==> src/rtl/mod_add_reduce_pkg.sv <==
// Shared widths and FSM encoding for the modular add reducer.
package mod_add_reduce_pkg;

    localparam int OP_W    = 384;
    localparam int LIMB_W  = 64;
    localparam int N_LIMBS = OP_W / LIMB_W;

    typedef enum logic [1:0] {
        IDLE = 2'd0,
        SUB  = 2'd1,
        FIN  = 2'd2
    } state_t;

endpackage

==> src/rtl/mod_sub_limb.sv <==
// One limb of a ripple subtractor: diff = a - b - bin, bout set on underflow.
module mod_sub_limb #(
    parameter int LIMB_W = 64
) (
    input  logic [LIMB_W-1:0] a,
    input  logic [LIMB_W-1:0] b,
    input  logic              bin,
    output logic [LIMB_W-1:0] diff,
    output logic              bout
);

    assign {bout, diff} = {1'b0, a} - {1'b0, b} - {{LIMB_W{1'b0}}, bin};

endmodule

==> src/rtl/mod_add_reduce.sv <==
// Conditional subtraction of M from an (OP_W+1)-bit sum, one limb per cycle.
// Handshake: start is sampled only while idle (busy=0); done pulses for one
// cycle with result valid, and result holds until the next done.
module mod_add_reduce #(
    parameter int OP_W   = mod_add_reduce_pkg::OP_W,
    parameter int LIMB_W = mod_add_reduce_pkg::LIMB_W
) (
    input  logic                      clk,
    input  logic                      resetn,
    input  logic                      start,
    input  logic [OP_W:0]             inC,
    input  logic [OP_W-1:0]           inM,
    output logic                      busy,
    output logic [OP_W-1:0]           result,
    output logic                      done,
    output mod_add_reduce_pkg::state_t o_dbg_state
);

    import mod_add_reduce_pkg::state_t;
    import mod_add_reduce_pkg::IDLE;
    import mod_add_reduce_pkg::SUB;
    import mod_add_reduce_pkg::FIN;

    localparam int N     = OP_W / LIMB_W;
    localparam int CNT_W = $clog2(N + 1);
    localparam logic [CNT_W-1:0] LAST = CNT_W'(N - 1);

    state_t            r_state;
    logic              r_c_top;
    logic [OP_W-1:0]   r_c;
    logic [OP_W-1:0]   r_m;
    logic [OP_W-1:0]   r_diff;
    logic [CNT_W-1:0]  r_cnt;
    logic              r_borrow;
    logic [OP_W-1:0]   r_result;
    logic              r_busy;
    logic              r_done;

    logic [LIMB_W-1:0] w_diff;
    logic              w_bout;

    // C and M rotate by one limb per SUB cycle, so after N cycles both are
    // back in their captured positions for the final select.
    mod_sub_limb #(.LIMB_W(LIMB_W)) u_sub (
        .a    (r_c[LIMB_W-1:0]),
        .b    (r_m[LIMB_W-1:0]),
        .bin  (r_borrow),
        .diff (w_diff),
        .bout (w_bout)
    );

    always_ff @(posedge clk or negedge resetn) begin
        if (!resetn) begin
            r_state  <= IDLE;
            r_c_top  <= 1'b0;
            r_c      <= '0;
            r_m      <= '0;
            r_diff   <= '0;
            r_cnt    <= '0;
            r_borrow <= 1'b0;
            r_result <= '0;
            r_busy   <= 1'b0;
            r_done   <= 1'b0;
        end else begin
            r_done <= 1'b0;
            case (r_state)
                IDLE: begin
                    if (start) begin
                        r_c_top  <= inC[OP_W];
                        r_c      <= inC[OP_W-1:0];
                        r_m      <= inM;
                        r_cnt    <= '0;
                        r_borrow <= 1'b0;
                        r_busy   <= 1'b1;
                        r_state  <= SUB;
                    end
                end
                SUB: begin
                    r_c      <= {r_c[LIMB_W-1:0], r_c[OP_W-1:LIMB_W]};
                    r_m      <= {r_m[LIMB_W-1:0], r_m[OP_W-1:LIMB_W]};
                    r_diff   <= {w_diff, r_diff[OP_W-1:LIMB_W]};
                    r_borrow <= w_bout;
                    r_cnt    <= r_cnt + CNT_W'(1);
                    if (r_cnt == LAST) begin
                        r_state <= FIN;
                    end
                end
                FIN: begin
                    // A set carry bit means C >= 2^OP_W > M regardless of borrow.
                    r_result <= (r_c_top || !r_borrow) ? r_diff : r_c;
                    r_done   <= 1'b1;
                    r_busy   <= 1'b0;
                    r_state  <= IDLE;
                end
                default: r_state <= IDLE;
            endcase
        end
    end

    assign busy        = r_busy;
    assign result      = r_result;
    assign done        = r_done;
    assign o_dbg_state = r_state;

endmodule
==> config.mk <==
export PLATFORM = ihp-sg13g2
export DESIGN_NAME = mod_add_reduce
export DESIGN_NICKNAME = d
export VERILOG_FILES = /design/src/rtl/mod_add_reduce_pkg.sv /design/src/rtl/mod_sub_limb.sv /design/src/rtl/mod_add_reduce.sv
export SDC_FILE = /design/constraint.sdc
export NUM_CORES = 2
export LEC_CHECK = 0
export ABC_CLOCK_PERIOD_IN_PS = 3700
export BUFFER_PORTS_ARGS = -buffer_cell sg13g2_buf_2
export CORE_ASPECT_RATIO = 1.25
export CORE_MARGIN = 20
export CORE_UTILIZATION = 60
export DETAILED_ROUTE_END_ITERATION = 8
export MAX_ROUTING_LAYER = Metal4
export PLACE_DENSITY = 0.87
export SYNTH_ARGS = -nofsm -noshare
export SYNTH_HDL_FRONTEND = slang
export SYNTH_SLANG_ARGS = --single-unit
==> constraint.sdc <==
create_clock -name clk -period 3.7 [get_ports clk]
set_input_delay 0.185 -clock clk [delete_from_list [all_inputs] [get_ports clk]]
set_output_delay 0.185 -clock clk [all_outputs]
set_load 0.01 [all_outputs]
After elaboration in Yosys (flattened, before gate mapping):

Cells that the tools add are included.

* flip-flop bits (word level): 1545
* latch bits: 0
* RAM bits: 0
* ROM bits: 0
* bits of input ports: 772
* output and inout port bits: 388
* word-level logic and storage cells: 42
* memories kept: 0

* add/sub/neg operators: 3
* multipliers: 0
* div/mod/pow operators: 0
* order comparisons: 0
* equal/unequal tests: 5
* shift operators: 0
* multiplexer cells: 15
* bitwise logic cells: 0
* reduce and logical (&&, ||, !) cells: 9

Operator list (count)
* case mux 384 bit (2 select lines): 2
* two-way mux 384 bit: 3
* subtractor 64 x 64 -> 65 bit: 1
* subtractor 65 x 1 -> 65 bit: 1
* AND reduction 2 bit: 4
* case mux 3 bit (2 select lines): 1
* two-way mux 2 bit: 2
* != test 2 bit (second input constant): 2
* case mux 1 bit (2 select lines): 2
* case mux 2 bit (2 select lines): 1
* nonzero test 2 bit: 2
* adder 3 x 1 -> 3 bit (second input constant): 1
* == test 3 bit (second input constant): 1
* two-way mux 1 bit: 3
* two-way mux 3 bit: 1
* == test 2 x 1 -> 1 bit (second input constant): 1
* == test 2 bit (second input constant): 1
* zero test 2 bit: 1
* zero test 1 bit: 1
* logical OR 1 bit: 1

Depth between registers and ports, before layout:

* word-level depth: 3
* mapped depth: 18
* gate-level depth less buffers: 12

Cells and area by module:

Synthesis repeated with hierarchy kept, for this count alone.

* cells, all modules: 5727
* area total of the unflattened synthesis: 145994.6 um^2

Modules (own cells, without submodules)
* mod_add_reduce: instances 1, cells an instance 4583, area each 134510.5 um^2, seq. area each 75687.7 um^2
* mod_sub_limb: instances 1, cells an instance 1144, area each 11484.0 um^2, seq. area each 0.0 um^2

Worst setup path before layout:

Ideal clock, no wire load.

* kind: reg-to-reg
* from: reg r_m[35]
* to: reg r_diff[381]
* setup time: 138 ps
* data arrival time: 1973 ps
* required time: 3562 ps
* slack: 1589 ps
* cell stages (with the launch flop): 17
* path buffers: 4
* period minus slack after synthesis: 2111 ps
* cells stage by stage: dfrbpq_1 -> buf_8 -> xnor2_1 -> mux2_1 -> a22oi_1 -> buf_4 -> or3_1 -> nor4_2 -> nand3_1 -> nor3_2 -> a221oi_1 -> buf_4 -> o21ai_1 -> buf_4 -> a21oi_2 -> nand2b_1 -> a221oi_1

* word-level cells in the longest chain between the ends: 2

RTL lines
* from (decl): RTL line mod_add_reduce.sv:31 `logic [OP_W-1:0] r_m;`
* from (signal assigned): RTL line mod_add_reduce.sv:71 `r_m <= inM;`
* from (signal assigned): RTL line mod_add_reduce.sv:80 `r_m <= {r_m[LIMB_W-1:0], r_m[OP_W-1:LIMB_W]};`
* subtractor 64 x 64 -> 65 bit: RTL line mod_sub_limb.sv:12 `assign {bout, diff} = {1'b0, a} - {1'b0, b} - {{LIMB_W{1'b0}}, bin};`
* subtractor 65 x 1 -> 65 bit: RTL line mod_sub_limb.sv:12
* to (signal assigned): RTL line mod_add_reduce.sv:81 `r_diff <= {w_diff, r_diff[OP_W-1:LIMB_W]};`
* to (decl): RTL line mod_add_reduce.sv:32 `logic [OP_W-1:0] r_diff;`

No other way between the ends.
A chain may end at the register's enable or synchronous reset.

Worst setup path in the final report:

* from: reg r_c[4]
* to: reg r_diff[381]

* word-level cells in the longest chain between the ends: 2

RTL lines
* from (decl): RTL line mod_add_reduce.sv:30 `logic [OP_W-1:0] r_c;`
* from (signal assigned): RTL line mod_add_reduce.sv:70 `r_c <= inC[OP_W-1:0];`
* from (signal assigned): RTL line mod_add_reduce.sv:79 `r_c <= {r_c[LIMB_W-1:0], r_c[OP_W-1:LIMB_W]};`
* subtractor 64 x 64 -> 65 bit: RTL line mod_sub_limb.sv:12
* subtractor 65 x 1 -> 65 bit: RTL line mod_sub_limb.sv:12

No other way between the ends.

==> impl_metrics.ini <==
[global_routing]
grt_pass1_vias = 77000
overflow = 0
grt_max_degree = 17
grt_pass1_wl_um = 697000
antenna_found_initial = 39
track_usage_pct = 31.1

[outcome]
status = finished with violations
violations = max-fanout violations

[yosys]
synth-main-ff-cell = dfrbpq_1
syn_inst = 8455
synth_area_um2 = 139000
synth_top_cell_area_share_pct = 54.3
postSynthAreaPerCell_um2 = 16.5
yosys.area.top_type = dfrbpq_1
synth_cell_types = 33
ys_ff_latch = 1545
syn_nets = 9227
ys_warn_count = 1
synth_area_leaders = dfrbpq_1 (54%), a21oi_1 (11%), and2_1 (7.1%)
seq_area_frac_synth_pct = 54.3

[pwr]
vdd_ir_drop_max_v = 0.0130
p_total_w = 0.0850
power_leakage_nw = 5160
powerDensity_nw_per_um2 = 485

[clock_network]
cts_tree = done
ctsLongestPathBuffers = 4
cts-root-buf = buf_16
insertion_delay_ns = 0.46
clk_pin_slew_worst_paths_ns = 0.03
cts_resized = 0
numCtsBuffers = 243
htreeDepth = 5
cts_sinks = 1545

[finish]
final_cell_mix = a21oi_1 (1640), dfrbpq_1 (1545), buf_2 (1190)
nets = 11700
areaGrowthSynthToFinish_pct = 25.9
drive_above_1_share_pct = 13.4
design_area_um2 = 175000
final_common_cell = a21oi_1

[setup_path]
critPathArrivalTime_ns = 3.25
cp_top_family = compound AO/OA/AOI/OAI gates
cp_common_cell = a221oi_1
crit_type = flop to flop
path_max_fanout = 5
end_kind = flop
slowest_delay_ns = 0.35
crit_chain = xnor2_1 > nor2b_2 > nand3b_1 > o21ai_1 > a21oi_2 > a221oi_1 > a21o_1 > a221oi_1 > o21ai_1 > a21oi_2 > nand2b_1 > a221oi_1
crit_slowest_cell = o21ai_1
crit_path_start_kind = flop
crit_buf_inv = 0
cp_data_required_time_ns = 3.99

[die]
die-area_um2 = 273000
die_x_um = 471
start_util_pct = 60.7
core_um2 = 229000
taps = 0
die_h_um = 579
ioPinCount = 1160
rows = 141

[timing]
period_share_pct = 80.1
period_needed_ns = 2.96
rsz0062_at_grt = no
final-setup-viol-count = 0
slew_headroom_pct = 58.1
setup_tns_ns = 0
worst_pin_slew_ns = 1.05
slew_viol_final = 0
hold_ws_ns = 0.0991
final_hold_viol_count = 0
fin_skew_ns = 0.0263
max_freq_mhz = 338
drv_fanout = 1

[detailed_routing]
top_layer_used = Metal4
wl_metal2_um = 199000
post-route-drc-count = 0
first_pass_iters = 8
wl_metal4_um = 73800
viasPerCell = 7.70
detail_route.wl_per_cell_um = 45.4
totalWireLength_um = 499000
ant_nets = 0
vias = 84500
metal3WireLength_um = 226000
drtIter0Drc = 11200

[placement]
port-buffer-count = 1159
place_hpwl_um = 317000
gp_congestion = 0.825
placed_area_um2 = 152000

[min_path]
worstHoldPathType = primary input to flop

[job]
drv_cap = 0
==> power by group <==
group	total, W	switching [W]	internal [W]
Sequential	0.0394	0.00521	0.0342
Clock	0.0152	0.00556	0.00968
Combinational	0.0303	0.0186	0.0117
Total	0.0850	0.0294	0.0556
==> worst register-to-register path: stages, from the launching register on <==
cell      delay (ns)
dfrbpq_1        0.24
xnor2_1         0.22
nor2b_2         0.08
nand3b_1        0.14
o21ai_1         0.35
a21oi_2         0.20
a221oi_1        0.30
a21o_1          0.25
a221oi_1        0.27
o21ai_1         0.32
a21oi_2         0.14
nand2b_1        0.13
a221oi_1        0.16
==> timing repair <==
action                                  4_1_cts  5_1_grt
hold endpoints to repair                    711        1
endpoints found under the setup margin        0        0
setup buffers                                 0        0
hold buffers                                711        1
==> layer usage <==
layer / vias to the layer above / GRT usage [%]
Metal5: - / -
Metal4: 0 / 4.37
Metal3: 9493 / 36.3
Metal2: 40300 / 51.4
Metal1: 34700 / -
==> sequential cells by signal (all words and copies together), names as in the netlist <==
name and flops:
r_cnt 3, r_c 384, o_dbg_state 2, result 384
r_borrow 1, r_c_top 1, r_diff 384, done 1
r_m 384, busy 1
==> area by class of cell <==
| cell class | count | area [um^2] |
|---|---|---|
| sequential | 1545 | 75700 |
| timing repair buffer | 3034 | 30800 |
| multi-input combinational | 6043 | 57100 |
| antenna | 41 | 223 |
| clock buffer | 246 | 11200 |
| clock inverter | 1 | 5.44 |
| inverter | 69 | 376 |
| fill | 7813 | 54100 |
==> cells by family after synthesis <==
kind of cell	synth area share [%]
flops	54.3
compound gates	17.6
mux	4.88
buf+inv	4.69
xor+xnor	1.70
simple gates	16.8
==> cells in the mapped netlist, types with 6 or more instances <==
cell	n
a21o_1	35
a21oi_1	1640
a21oi_2	6
a221oi_1	26
a22oi_1	29
and2_1	1086
buf_1	711
buf_2	56
buf_4	26
dfrbpq_1	1545
inv_1	69
mux2_1	375
nand2_1	877
nand2b_1	75
nand3_1	33
nand3b_1	12
nand4_1	20
nor2_1	567
nor2b_1	86
nor3_1	33
nor4_1	11
o21ai_1	922
or2_1	19
or3_1	6
xnor2_1	126
xor2_1	37
==> worst paths after layout <==
check / startpoint / to / slack [ns] / cells after the start
min in group asynchronous: resetn / r_m[31] / 0.35 / 2
setup / recovery: r_c[4] / r_diff[381] / 0.74 / 12
hold / removal: inM[28] / r_m[28] / 0.1 / 3
hold reg to reg: r_m[206] / r_m[206] / 0.28 / 2
max in group asynchronous: resetn / r_c[288] / 2.13 / 7
setup reg to reg: r_c[4] / r_diff[381] / 0.74 / 12
==> stage by stage <==
stage	setup WS (ns)	instances	utilization [%]
floorplan	1.59	8455	-
global placement	0.915	9979	66.4
detailed placement	0.800	9979	66.4
CTS	0.780	10900	76.3
global route	0.523	11000	76.4
finish	0.738	11000	76.4
No activity file was read; power rests on OpenSTA's default activity.
